--- config.mk ---
export PLATFORM = asap7
export DESIGN_NAME = mod_n_code_counter
export DESIGN_NICKNAME = d
export VERILOG_FILES = /design/src/rtl/mod_n_code_counter.sv
export SDC_FILE = /design/constraint.sdc
export NUM_CORES = 1
export LEC_CHECK = 0
export BUFFER_PORTS_ARGS = -buffer_cell BUFx2_ASAP7_75t_R
export CORE_MARGIN = 1
export CORE_UTILIZATION = 30
export CORNER = BC
export DETAILED_ROUTE_END_ITERATION = 8
export GPL_TIMING_DRIVEN = 0
export PLACE_DENSITY_LB_ADDON = 0.12
export SKIP_CTS_REPAIR_TIMING = 1
export SLEW_MARGIN = 20
export SYNTH_ARGS = -nofsm -noshare
export SYNTH_HDL_FRONTEND = slang
export SYNTH_SLANG_ARGS = --single-unit
--- constraint.sdc ---
# times in ps, capacitances in fF
create_clock -name clk -period 565 [get_ports clk]
set_input_delay 141.25 -clock clk [delete_from_list [all_inputs] [get_ports clk]]
set_output_delay 141.25 -clock clk [all_outputs]
set_load 5 [all_outputs]
--- src/rtl/mod_n_code_counter.sv ---
// Multi-digit modulo-N up/down counter with ripple carry/borrow between digits
// and a registered, runtime-selectable per-digit output code.
module mod_n_code_counter #(
  parameter int unsigned N_DIGITS = 2,
  parameter int unsigned DIGIT_W  = 4,
  parameter int unsigned MODULUS  = 10
) (
  input  logic                         clk,
  input  logic                         rst,
  input  logic                         en,
  input  logic                         up,
  input  logic                         load,
  input  logic [N_DIGITS*DIGIT_W-1:0]  load_val,
  input  logic [1:0]                   mode,
  output logic [N_DIGITS*DIGIT_W-1:0]  bin,
  output logic [N_DIGITS*DIGIT_W-1:0]  count,
  output logic                         tc,
  output logic                         wrap
);

  localparam int unsigned BUS_W    = N_DIGITS * DIGIT_W;
  localparam int unsigned EXT_W    = DIGIT_W + 1;
  localparam logic [EXT_W-1:0] MOD_X = EXT_W'(MODULUS);
  localparam logic [EXT_W-1:0] MAX_X = EXT_W'(MODULUS - 1);
  localparam bit   USE_2421        = (MODULUS <= 10) && (DIGIT_W >= 4);

  logic [BUS_W-1:0] bin_q, bin_d;
  logic [BUS_W-1:0] count_q, count_d;
  logic             wrap_q;
  logic             all_term;
  logic             carry;
  logic [EXT_W-1:0] dig_x, ld_x, nxt_x;

  // Per-digit output code; 2421 falls back to binary when it cannot represent the digit range.
  function automatic logic [DIGIT_W-1:0] encode(input logic [DIGIT_W-1:0] v,
                                                input logic [1:0]         m);
    logic [EXT_W-1:0] ext;
    ext = {1'b0, v};
    case (m)
      2'd0:    encode = v;
      2'd1:    encode = v ^ (v >> 1);
      2'd2:    encode = DIGIT_W'(ext + EXT_W'(3));
      default: begin
        if (USE_2421 && (ext >= EXT_W'(5))) encode = DIGIT_W'(ext + EXT_W'(6));
        else                                encode = v;
      end
    endcase
  endfunction

  // Next digit values: load legalises each field, counting ripples carry/borrow upward.
  always_comb begin
    bin_d    = bin_q;
    count_d  = '0;
    all_term = 1'b1;
    carry    = 1'b1;
    dig_x    = '0;
    ld_x     = '0;
    nxt_x    = '0;
    for (int i = 0; i < int'(N_DIGITS); i++) begin
      dig_x = {1'b0, bin_q[i*DIGIT_W +: DIGIT_W]};
      ld_x  = {1'b0, load_val[i*DIGIT_W +: DIGIT_W]};
      nxt_x = dig_x;
      if (up) all_term = all_term & (dig_x == MAX_X);
      else    all_term = all_term & (dig_x == '0);
      if (load) begin
        nxt_x = (ld_x >= MOD_X) ? '0 : ld_x;
      end else if (en && carry) begin
        if (up) begin
          nxt_x = dig_x + EXT_W'(1);
          if (nxt_x >= MOD_X) nxt_x = '0;
          else                carry = 1'b0;
        end else begin
          if (dig_x == '0) begin
            nxt_x = MAX_X;
          end else begin
            nxt_x = dig_x - EXT_W'(1);
            carry = 1'b0;
          end
        end
      end
      bin_d[i*DIGIT_W +: DIGIT_W]   = nxt_x[DIGIT_W-1:0];
      count_d[i*DIGIT_W +: DIGIT_W] = encode(nxt_x[DIGIT_W-1:0], mode);
    end
  end

  assign tc = en & ~load & ~rst & all_term;

  always_ff @(posedge clk) begin
    if (rst) begin
      bin_q   <= '0;
      count_q <= '0;
      wrap_q  <= 1'b0;
    end else begin
      bin_q   <= bin_d;
      count_q <= count_d;
      wrap_q  <= tc;
    end
  end

  assign bin   = bin_q;
  assign count = count_q;
  assign wrap  = wrap_q;

endmodule

Yosys cells after proc, flatten, opt, wreduce, memory -nomap -nowiden:

Cells that the tools add are included.

* add/subtract/negate cells: 8
* reduce and logical (&&, ||, !) cells: 4
* multiplexer cells: 23
* magnitude comparators: 6
* eq/ne operators: 4
* bitwise operators: 9

Operators with widths (count)
* 2-to-1 mux 4 bit: 14
* one-hot mux 4 bit (3 select lines): 2
* adder 4 x 1 -> 5 bit (second input constant): 2
* greater-or-equal comparator 5 x 4 -> 1 bit (second input constant): 2
* adder 4 x 2 -> 4 bit (second input constant): 2
* adder 4 x 3 -> 4 bit (second input constant): 2
* equality test 4 bit (second input constant): 2
* greater-or-equal comparator 4 x 3 -> 1 bit (second input constant): 2
* greater-or-equal comparator 4 bit (second input constant): 2
* zero test 4 bit: 2
* subtractor 4 x 1 -> 4 bit (second input constant): 2
* bitwise XOR 4 x 3 -> 4 bit: 2
* 2-to-1 mux 1 bit: 7
* bitwise AND 1 bit: 5
* equality test 2 x 1 -> 1 bit (second input constant): 1
* equality test 2 bit (second input constant): 1
* zero test 2 bit: 1
* NOT 1 bit: 2
* logical AND 1 bit: 1

* bits in registers: 17
* bits of input ports: 15
* output and inout bits: 18
* word-level logic and storage cells: 57

Logic depth before layout (Yosys ltp):

Gate-level depths: netlist of run 1.

* depth in word-level cells: 12
* depth in mapped cells: 10
* depth with buffers taken out: 8

Worst setup path before layout of run 1:

Ideal clock, no wire load.

* kind: in2out
* start: in up
* end: out tc
* data arrival time: 251.2 ps
* cell stages on the path: 5
* setup slack: 172.5 ps
* buffers on the path: 2
* data required time: 423.8 ps
* cell sequence: BUFx4f BUFx2 AND2x2 AO21x1 OA211x2

* longest elaborated chain between the ends: 4
* elaborated cells on any way between the ends: 5
* classes of those cells: mux: 2; bitwise: 3

Ends and longest elaborated chain
* start: declaration: line 11 `input logic up,`
* 2-to-1 mux 1 bit: line 63 `if (up) all_term = all_term & (dig_x == MAX_X);`
* bitwise AND 1 bit (on tied branches): line 64, 63
* 2-to-1 mux 1 bit (*): line 63
* bitwise AND 1 bit (*): line 86 `assign tc = en & ~load & ~rst & all_term;`
* end: declaration: line 17 `output logic tc,`

Every way passes the cells marked *; elsewhere a longest branch is shown, timed or not.

Worst setup path in the final report of run 1:

Ends and elaborated chain as after synthesis.

==> results.txt, run 1 <==
The flow ran to the end, and the final reports show no timing, DRC or antenna violations. The min-delay analysis places its worst path in the category register to register. The synthesized design spends more area on one cell type than any other, namely DFFHQNx1_ASAP7_75t_R.

Summing over every cut layer, the via total after detailed routing is 2091. Buffers placed on the I/O ports in this run total 28. After synthesis, the mean cell area works out to 0.1149 µm².

The start point of the worst min-delay path was bin[4]. The sequential group share of total power came out at 34.5%. The switching power summed over all nets is 0.05646 mW, and the total DRC errors in the routed layout is 0. The worst setup path is captured at an output port. Setup repair after global routing left no endpoint under its margin. The wire-length estimate of the detail-placed layout is 427.8 µm.

The number of distinct library cells after synthesis was 43. In this run the tightest slew margin relative to its limit is 80.87%. The synthesis-to-layout area growth works out to 16.70%. The count of synthesis-stage warnings from yosys was 1; the TritonCTS sink count was 17. The post-layout net count was 273; the final critical delay including setup and external delays was 412.9 ps.

The most used flip-flop cell after synthesis was DFFHQNx1_ASAP7_75t_R. The synthesized flop and latch total is 17. The post-route worst setup slack came out at 152.1 ps.

The max-slew violation count is 0. The share of total power dissipated in the clock network is 16.5%. Of the synthesized area, sequential elements account for 19.18%. In the final layout, the share of cells above drive strength 1 is 44.75%.

Dividing the detail-routed via count by the number of cells gives 6.434. Number of diodes: 0. Category of the most critical setup path: input port to output port. The first TritonRoute pass finished after 2 iterations. The cell with the most instances after synthesis is INVx1_ASAP7_75t_R. Prior to clock tree synthesis, the placed netlist has a worst setup slack of 153.0 ps.

The logs give 33 for the top-level port count and 34 for the row count. The worst register-to-register path has a depth of 10. The floorplan step set the die width to 11.28 µm. In the synthesized netlist, the number of instances is 225. The cell area that synthesis handed to floorplanning was 25.85 µm². The worst-case clock buffer depth was 2. Global routing finished with a remaining overflow of 0. The run gives 2.056 ps as the largest clock skew in the final design. The post-route antenna net violation count was 0; the first-pass GRT wire length was 897 µm.

The run gives 0.09306 mW as the cell-internal power. For the number of global-route vias before repair, the log shows 1893. The highest net fanout along the worst path works out to 10. Clock tree synthesis selected as its root buffer the cell BUFx2_ASAP7_75t_R. Global placer's final weighted congestion: 0.5144. Data on the critical path arrives at its endpoint at 272 ps. The power density of the placed cells was 4957 nW/µm²; the clock edge transition at the registers on the reported setup and hold paths was 23 ps.

The async set-reset flop share out of synthesis works out to 0%. Adding up every negative setup slack in the final design gives 0 ps. The worst-skew pair later-pin latency is 33 ps. Ranked by instance count, the synthesized netlist is headed by 24 x INVx1_ASAP7_75t_R, 17 x AND3x1_ASAP7_75t_R, 17 x DFFHQNx1_ASAP7_75t_R, 17 x OA21x2_ASAP7_75t_R, 14 x AO21x1_ASAP7_75t_R.

Area fraction of the dominant cell type after synthesis: 19.18%. In this run switching power makes up 37.76% of total power. TritonCTS built the clock tree. Measured on the finished design, the core utilization comes to 35.59%. The data required time of the worst path was 424 ps. Along the worst hold path, the cell count comes to 3.

The analysis attributes to cell leakage a power of 19.64 nW. By area the synthesized netlist is led by DFFHQNx1_ASAP7_75t_R 19%, OA21x2_ASAP7_75t_R 6.7%, AND3x1_ASAP7_75t_R 5.8%. The total area inside the core boundary comes to 84.77 µm².

The worst setup path is launched from an input port. The die height was 11.28 µm. The routed length per placed instance came out at 1.677 µm. Derived from the worst setup path, the maximum achievable clock frequency is 2422 MHz. The logs give 30.49% for the starting utilization of the core area and 545 µm for the post-detailed-routing wire length. At the pin with the least slew margin, the transition time is 61.23 ps. The first routing iteration left 82 violations. The launching point of the worst reg2reg path is bin[2].

Entering global routing, the biggest net connects 11 pins. The count of max-cap constraint violations was 0; the share of the clock period used by the worst path was 73.07%. Number of levels the H-tree was split into: 1.

For the maximum vdd ir drop, the log shows 0.8822 mV. The overall die area is 127.3 µm². Per report_power, the combinational group accounts for 49.0% of the total. The logs give 5.458% for the overall routing resource usage and 3 for the CTS buffer count. The net count of the mapped netlist is 240. In this run the worst setup path begins at up. The total setup violations reported at the end of the flow is 0, and the number of hold-slack violations in the final timing report is 0.
==> power groups by stage <==
stage | Combinational (mW) | Sequential, mW | Clock [mW]
floorplan | 0.0623 | 0.0532 | 0
global placement | 0.0739 | 0.0533 | 0
detailed placement | 0.0737 | 0.0534 | 0
CTS | 0.0738 | 0.0516 | 0.0256
global route | 0.0766 | 0.0518 | 0.0266
finish | 0.0733 | 0.0515 | 0.0247
==> sequential cells by signal (all words and copies together), names as in the netlist <==
| register | flops |
|---|---|
| bin | 8 |
| count | 8 |
| wrap | 1 |
==> through the flow <==
stage / cell area, µm² / cells / power [mW] / hold slack, ps
5_1_grt: 30.17 / 325 / 0.1550 / 77.18
3_5_place_dp: 29.87 / 321 / 0.1270 / 72.71
2_1_floorplan: 25.85 / 225 / 0.1155 / 73.18
3_3_place_gp: 29.87 / 321 / 0.1272 / 73.27
4_1_cts: 30.17 / 325 / 0.1510 / 73.90
6_report: 30.17 / 325 / 0.1495 / 73.50
==> cell families (layout without fill, tap and decap cells) <==
family | after synthesis | after routing | synth area share [%]
flops | 17 | 17 | 19.18
compound gates | 69 | 69 | 31.53
buf+inv | 46 | 78 | 13.14
xor+xnor | 3 | 3 | 1.861
simple gates | 90 | 90 | 34.29
==> routing by layer <==
layer	vias to the layer above	wire, µm	track usage, %	part of all wire, %
M2	1126	245	13.47	45
M4	26	22	0.9041	4.0
M6	0	0	0	0
M1	854	-	-	-
M3	85	250	10.18	46
M5	0	26	2.011	4.8
M7	-	0	0	0
==> path summary, 6_finish.rpt <==
path / to / slack, ps
worst min-delay path: wrap / 74
worst min register to register: wrap / 74
worst max-delay path: tc / 152
worst max register to register: count[6] / 306
==> cells in the final DEF, fill, tap and decap left out, drive strengths merged <==
| cell type | instances |
|---|---|
| BUF | 51 |
| INV | 27 |
| AND3 | 19 |
| OA21 | 17 |
| DFFHQN | 17 |
| AO21 | 15 |
| AND2 | 13 |
| NAND2 | 13 |
| OR3 | 12 |
| OA211 | 11 |
| NOR2 | 11 |
| OAI21 | 9 |
| OR4 | 8 |
| AND4 | 5 |
| OA31 | 4 |
| AOI21 | 4 |
| OR2 | 3 |
| OAI22 | 2 |
| AOI22 | 2 |
| XOR2 | 2 |
| AOI211 | 2 |
| NOR3 | 2 |
| AND5 | 2 |
| OR5 | 1 |
| NAND3 | 1 |
| AO211 | 1 |
| AO22 | 1 |
| AO32 | 1 |
| XNOR2 | 1 |
==> final cells by class <==
| class | count | area, µm² |
|---|---|---|
| clock buffers | 4 | 0.2916 |
| inverters | 27 | 1.283 |
| fillers | 477 | 54.60 |
| multi-input cells | 162 | 17.50 |
| repair buffers | 28 | 2.041 |
| flip-flops and latches | 17 | 4.957 |
| well taps | 68 | 1.983 |
| plain buffers | 19 | 2.114 |
==> critical path, stage by stage <==
cell	delay [ps]
BUFx4f_ASAP7_75t_R	16
BUFx2_ASAP7_75t_R	28
AND2x2_ASAP7_75t_R	21
AO21x1_ASAP7_75t_R	16
OA211x2_ASAP7_75t_R	26
BUFx2_ASAP7_75t_R	20
Note: power is estimated with default switching activity, not from simulation.
==> inputs of run 2 (changes only) <==
Settings changed: ABC_AREA from default to 1.
Clock period 565 ps to 340 ps, I/O delays scaled along.
==> results.txt, run 2 <==
The internal reg-to-reg setup slack came out at 77 ps (-229 ps). Sum of negative setup slack: 0 ps (unchanged). The highest net fanout along the worst path came out at 6 (-4). The min-delay analysis places its worst path in the category input port to register.

The port buffer count came out at 28 (unchanged). The worst-skew pair later-pin latency is 35 ps (about the same), and the die width is 11.23 µm (-0.49%). By count the netlist is led by 41 x INVx1_ASAP7_75t_R, 27 x NOR2x1_ASAP7_75t_R, 25 x AOI21x1_ASAP7_75t_R. The tools report the overall routing resource usage as 5.080% (-0.38 points). The share of the clock period used by the worst path is 84.22%. TritonCTS built the clock tree. The global placer's final weighted congestion was 0.5448 (+5.9%). The clock edge transition at the registers on the reported setup and hold paths is 26 ps (+3 ps).

The logs give 0 (unchanged) for the count of max-cap constraint violations and 0 (unchanged) for the number of hold-slack violations in the final timing report. For the number of global-route vias before repair, the log shows 1892 (-0.053%). The most used flip-flop cell after synthesis is DFFHQNx1_ASAP7_75t_R. The fraction of the yosys area taken by sequential cells came out at 19.41% (+0.23 points). The tools report the number of iterations in the first detailed-routing pass as 2 (unchanged). The number of distinct library cells after synthesis is 28 (-35%). The first-pass GRT wire length was 835 µm (-6.9%); the number of levels the H-tree was split into was 1 (unchanged). The worst setup path is captured at an output port. The logs give 81.81% (+0.95 points) for the worst slew margin relative to its limit and 25.54 µm² (-1.2%) for the post-synthesis cell area. The synthesized flop and latch total works out to 17 (unchanged).

For the finished layout, the period the worst path requires is 286.3 ps. The maximum vdd ir drop was 1.501 mV (+70%). Worst hold margin: 61.84 ps (-11.67 ps).

The post-synthesis area per instance works out to 0.1073 µm² (-6.6%). The tools report the half-perimeter wire length after placement as 406.1 µm (-5.1%). The run gives 253 (+5.4%) as the net count of the mapped netlist.

The count of synthesis-stage warnings from yosys came out at 1 (unchanged). Per-cell via count in the routed design: 5.667 (-12%). The critical path startpoint was bin[7].

Based on the critical path, the design can be clocked at up to 3492 MHz. For the number of vias in the routed layout, the log shows 1904 (-8.9%). The largest net degree at the start of global routing came out at 11 (unchanged). The share of post-route cells with drive strength above 1 works out to 32.22% (-13 points). The tools report the number of DRC markers in iteration 0 as 20 (-76%). The die height was 11.23 µm (-0.49%). Category of the most critical setup path: register to output port.

The cell with the most instances after synthesis was INVx1_ASAP7_75t_R. The synthesized instance count was 238 (+5.8%); the post-detailed-routing wire length was 493 µm (-9.5%). The logs give 0 (unchanged) for the number of diodes and 255 ps (-169 ps) for the data required time of the worst path. The area fraction of the dominant cell type after synthesis works out to 19.41% (+0.23 points). The run gives 2 (unchanged) as the worst-case clock buffer depth. The leakage dissipation came out at 17.87 nW (-9.0%).

The biggest area contributor in the post-synthesis netlist is DFFHQNx1_ASAP7_75t_R. Critical path launch point type: a register. The arrival time at the worst endpoint is 201 ps (-70 ps). The run gives 3.977 ps (+1.921 ps) as the largest clock skew in the final design. The overall die area is 126.0 µm² (-0.97%). The share of synthesized cell area in full adder, half adder and majority cells came out at 0% (unchanged).

Routed length per placed instance: 1.467 µm (-13%). The total DRC errors in the routed layout was 0 (unchanged). After synthesis, the cell types taking the most area are DFFHQNx1_ASAP7_75t_R 19%, AOI21x1_ASAP7_75t_R 11%, OAI21x1_ASAP7_75t_R 10%. In the layout the commonest cells are 41 x INVx1_ASAP7_75t_R, 37 x BUFx2_ASAP7_75t_R, 27 x NOR2x1_ASAP7_75t_R.

The logs give 0 (unchanged) for the max-slew violation count and 286 (+4.8%) for the post-layout net count. The fraction of synthesized cell area in xor and xnor cells is 4.395% (+2.5 points). The power density of the placed cells was 9153 nW/µm² (+85%). The library cell used most frequently in the layout, excluding fill and tap cells, is INVx1_ASAP7_75t_R. The area of the placeable core is 81.79 µm² (-3.5%). TritonCTS sink count: 17 (unchanged). The simple-gate share of the synthesized area works out to 33.73% (-0.56 points). The tools report the launching point of the worst reg2reg path as bin[0]. Setup repair after global routing left no endpoint under its margin. The total setup violations reported at the end of the flow was 0 (unchanged). The area fraction in compound gates after synthesis came out at 30.02% (-1.5 points).

The starting utilization of the core area was 31.23% (+0.73 points). The tools report the root buffer cell as BUFx2_ASAP7_75t_R. The main combinational cell family by area after synthesis is simple AND/OR/NAND/NOR gates.

Post-route antenna net violation count: 0 (unchanged). The total congestion overflow after global routing is 0 (unchanged). The async set-reset flop share out of synthesis was 0% (unchanged). The slew at the pin closest to its max-slew limit was 58.20 ps (-3.029 ps).

The flow ran to the end, and the final reports show no timing, DRC or antenna violations. The tools report the CTS buffer count as 3 (unchanged). Compared with the post-synthesis result, the final layout area differs by 17.30%. The row count came out at 33 (-2.9%). The startpoint identified for the worst hold timing path is rst.

The run gives 33 (unchanged) as the top-level port count.
## run 2: cell count changes after synthesis, moves of 9 or more
cell | before | now
NOR2x1_ASAP7_75t_R | 11 | 27
INVx1_ASAP7_75t_R | 24 | 41
AOI21x1_ASAP7_75t_R | 4 | 25
OR3x1_ASAP7_75t_R | 10 | 0
OA21x2_ASAP7_75t_R | 17 | 8
OA211x2_ASAP7_75t_R | 11 | 1
OAI21x1_ASAP7_75t_R | 9 | 22
## run 2: worst paths after layout
check | endpoint | cells after the start
max | tc | 5
min | count[6] | 2
min reg2reg | bin[7] | 3
max reg2reg | count[6] | 13
## run 2: routing by layer
metal,part of all wire [%],wire length (µm),track usage (%),up-vias
M6,0,0,0,0
M5,3.0,15,1.273,0
M3,48,238,10.00,53
M4,5.5,27,1.711,20
M1,-,-,-,816
M2,43,211,11.65,1015
M7,0,0,0,-
## run 2: power by group
group | total, mW | internal (mW) | switching, mW
Sequential | 0.0870 | 0.0831 | 0.00392
Clock | 0.0579 | 0.0317 | 0.0261
Combinational | 0.129 | 0.0497 | 0.0796
## run 2: kinds of logic (layout without fill, tap and decap cells)
| logic type | after synthesis | in the layout |
|---|---|---|
| XOR/XNOR | 7 | 7 |
| AND/OR/NAND/NOR | 87 | 87 |
| flip-flops | 17 | 17 |
| AO/OA/AOI/OAI | 69 | 69 |
| buffers and inverters | 58 | 90 |
## run 2: final cells by class
class                           count  area, µm²
Sequential cell                    17      4.957
Multi-Input combinational cell    163      17.41
Timing Repair Buffer               28      2.041
Fill cell                         443      51.83
Inverter                           47      2.158
Clock buffer                        4     0.4520
Tap cell                           66      1.925
Buffer                             11      1.021
## run 2: worst max-delay path, stage by stage (launching register included)
cell and delay [ps]:
DFFHQNx1_ASAP7_75t_R 47, INVx1_ASAP7_75t_R 25, AND4x1_ASAP7_75t_R 27, OA21x2_ASAP7_75t_R 17, AND5x1_ASAP7_75t_R 29, BUFx2_ASAP7_75t_R 20
## run 2: metrics by stage
step                      instances  power [mW]  util (%)  area, µm²  setup WS (ps)
after CTS                       336      0.2774     36.63      29.96          52.46
after detailed placement        332      0.2201     36.08      29.51          45.95
final                           336      0.2743     36.63      29.96          53.67
after global routing            336      0.2851     36.63      29.96          45.55
after global placement          332      0.2204     36.08      29.51          44.51
after floorplan                 238      0.2011         -      25.54          63.46
==> inputs of run 3 (changes only) <==
Clock period 340 ps to 250 ps, I/O delays scaled along.
==> results.txt, run 3 (synthesis gave the netlist of run 2 again) <==
The largest clock skew in the final design was 2.595 ps (-1.382 ps); the count of max-cap constraint violations was 0 (unchanged). Total number of cells along the worst setup path: 13 (+8). Die width: 11.23 µm (unchanged).

The proportion of total power due to net switching is 41.09% (+1.1 points). The tools report the critical register-to-register path endpoint as count[6]. The buffers plus inverters on the worst setup path came out at 2 (unchanged).

The run gives 53.3% (+6.1 points) as the relative contribution of combinational cells to total power. The launching point of the worst reg2reg path is bin[0]. The area of the multi-input gates is 17.47 µm² (+0.33%), and the post-detailed-routing wire length is 509 µm (+3.2%). Of the available clock period, the critical path in the final layout requires 98.59%. The category of the worst setup path capture point was a register. The tree is rooted in a BUFx2_ASAP7_75t_R.

The max-slew violation count came out at 0 (unchanged). The number of iterations in the first detailed-routing pass came out at 2 (unchanged). The top cell types in the final layout, fill and taps aside, are 39 x INVx1_ASAP7_75t_R, 35 x BUFx2_ASAP7_75t_R, 27 x NOR2x1_ASAP7_75t_R. The maximum cell stage delay along the critical path is 53 ps (+6 ps), and the number of instances on the worst hold path is 2 (unchanged). The tools report the leakage dissipation as 20.65 nW (+16%). Worst-case clock buffer depth: 2 (unchanged).

The path depth of the worst reg2reg path works out to 13 (unchanged). Relative to the synthesized area, the layout overhead comes to 26.20%. Number of levels the H-tree was split into: 1 (unchanged). The number of DRC markers in iteration 0 was 35 (+75%).

The run finished with clean final reports. The number of global-route vias before repair was 1901 (+0.48%). The routed length per placed instance was 1.418 µm (-3.4%); the overall routing resource usage was 4.920% (-0.16 points).

The run gives 0 (unchanged) as the total setup violations reported at the end of the flow. The internal reg-to-reg setup slack is 4 ps (-74 ps). The most repeated library cell on the critical path is NOR2x1_ASAP7_75t_R.

The library cell used most frequently in the layout, excluding fill and tap cells, is INVx1_ASAP7_75t_R. The area of the placeable core came out at 81.79 µm² (unchanged). The logs give 274 ps (+19 ps) for the data required time of the worst path and 4057 MHz for the maximum clock frequency.

The register cell area after layout was 5.001 µm² (+0.88%); the cell-internal power was 0.2177 mW (+32%). The post-layout net count was 309 (+8.0%). Top-level port count: 33 (unchanged). Per-cell via count in the routed design: 5.660 (-0.11%). The tools report the global placer's final weighted congestion as 0.5450 (about the same). The clock edge transition at the registers on the reported setup and hold paths works out to 23 ps (-3 ps). The power density of the placed cells came out at 11460 nW/µm² (+25%). For the worst-skew pair later-pin latency, the log shows 33 ps (-2 ps). The total DRC errors in the routed layout came out at 0 (unchanged). The first-pass GRT wire length came out at 804 µm (-3.7%).

For the maximum vdd ir drop, the log shows 2.981 mV (+99%). The portion of total power attributed to the clock network was 14.8% (-6.3 points); the share of post-route cells with drive strength above 1 was 39.59% (+7.4 points). TritonCTS built the clock tree. For the post-route antenna net violation count, the log shows 0 (unchanged). The TritonCTS sink count is 17 (unchanged). The path with the worst hold slack has its endpoint at count[5]. The highest net fanout along the worst path works out to 6 (unchanged).

For the worst hold margin, the log shows 41.67 ps (-20.16 ps). The run gives 31.23% (unchanged) as the starting utilization of the core area. Walking the worst path, the cells encountered are BUFx6f, NAND3x2, NAND2x2, NOR2x1, OAI21x1, NOR2x2, OAI21x1, INVx3, NAND2x2, NOR2x1, NOR2x1, NOR2x1, AOI21x1. The cell family contributing the most delay on the critical path is simple AND/OR/NAND/NOR gates. For the largest net degree at the start of global routing, the log shows 11 (unchanged).

The critical path is of the register to register type. The tools report the half-perimeter wire length after placement as 408.2 µm (+0.52%). The start point of the worst min-delay path is rst.

The die height is 11.23 µm (unchanged). The tools report the critical path launch point type as a register. The CTS buffer count was 3 (unchanged); the number of diodes was 0 (unchanged).

The slowest stage cell on the critical path is DFFHQNx2_ASAP7_75t_R. Setup repair after global routing could not meet its margin everywhere. Sequential group share of total power: 31.9% (+0.2 points). The tools report the overall die area as 126.0 µm² (unchanged).

The slew at the pin closest to its max-slew limit is 53.34 ps (-4.862 ps). The run gives 39.41% (+2.8 points) as the final core area utilization. In this run the worst hold path is classified as input port to register. The switching power summed over all nets was 0.1519 mW (+39%). The final critical delay including setup and external delays was 246.5 ps; the worst slew margin relative to its limit was 83.33% (+1.5 points). The number of fill cells is 468 (+5.6%). Total congestion overflow after global routing: 0 (unchanged). The number of hold-slack violations in the final timing report is 0 (unchanged), and the arrival time at the worst endpoint is 271 ps (+69 ps). The port buffer count works out to 28 (unchanged). The run gives 2032 (+6.7%) as the number of vias in the routed layout. For the row count, the log shows 33 (unchanged).
[run 3: metrics by stage]
stage                     cell area, µm²  instances  worst slack, ps  total power [mW]  TNS [ps]
after global routing               32.24        359           -6.191            0.3841    -9.446
after CTS                          29.83        336           -13.76            0.3533    -46.78
after global placement             29.54        332           -17.50            0.3000    -45.30
final                              32.24        359            3.532            0.3696         0
after floorplan                    25.57        238           0.9280            0.2736         0
after detailed placement           29.54        332           -15.37            0.2996    -39.66
[run 3: area by class of cell]
| type | instances | share of cell area [%] |
|---|---|---|
| plain buffers | 11 | 3.256 |
| clock buffers | 4 | 0.9046 |
| inverters | 47 | 7.010 |
| multi-input cells | 163 | 54.18 |
| flip-flops and latches | 17 | 15.51 |
| well taps | 66 | 5.970 |
| repair buffers | 51 | 13.16 |
[run 3: worst max path at each step]
| stage | from | end |
|---|---|---|
| 5_1_grt | bin[0] | count[6] |
| 3_3_place_gp | up | count[6] |
| 2_1_floorplan | up | count[6] |
| 6_report | bin[0] | count[6] |
| 4_1_cts | bin[0] | count[6] |
| 3_5_place_dp | up | count[6] |
[run 3: worst register-to-register path, delay by kind of cell (launching register included)]
| kind | cells | stage delay [ps] |
|---|---|---|
| AOI/OAI and AO/OA | 3 | 62 |
| buffers and inverters | 2 | 33 |
| and+or+nand+nor | 8 | 90 |
| DFF | 1 | 53 |
[run 3: per-layer routing]
layer  up-vias  routed length, µm  global-route usage [%]
M7           -                  0                       0
M6           0                  0                       0
M5           0                 16                   1.106
M4          19                 27                   1.614
M3          57                251                   9.955
M2        1094                214                   11.12
M1         862                  -                       -
[run 3: power groups by stage]
stage / sequential, mW / combinational, mW / clock, mW
global route: 0.118 / 0.206 / 0.0596
floorplan: 0.122 / 0.152 / 0
detailed placement: 0.123 / 0.177 / 0
global placement: 0.122 / 0.178 / 0
CTS: 0.118 / 0.178 / 0.0571
finish: 0.118 / 0.197 / 0.0548
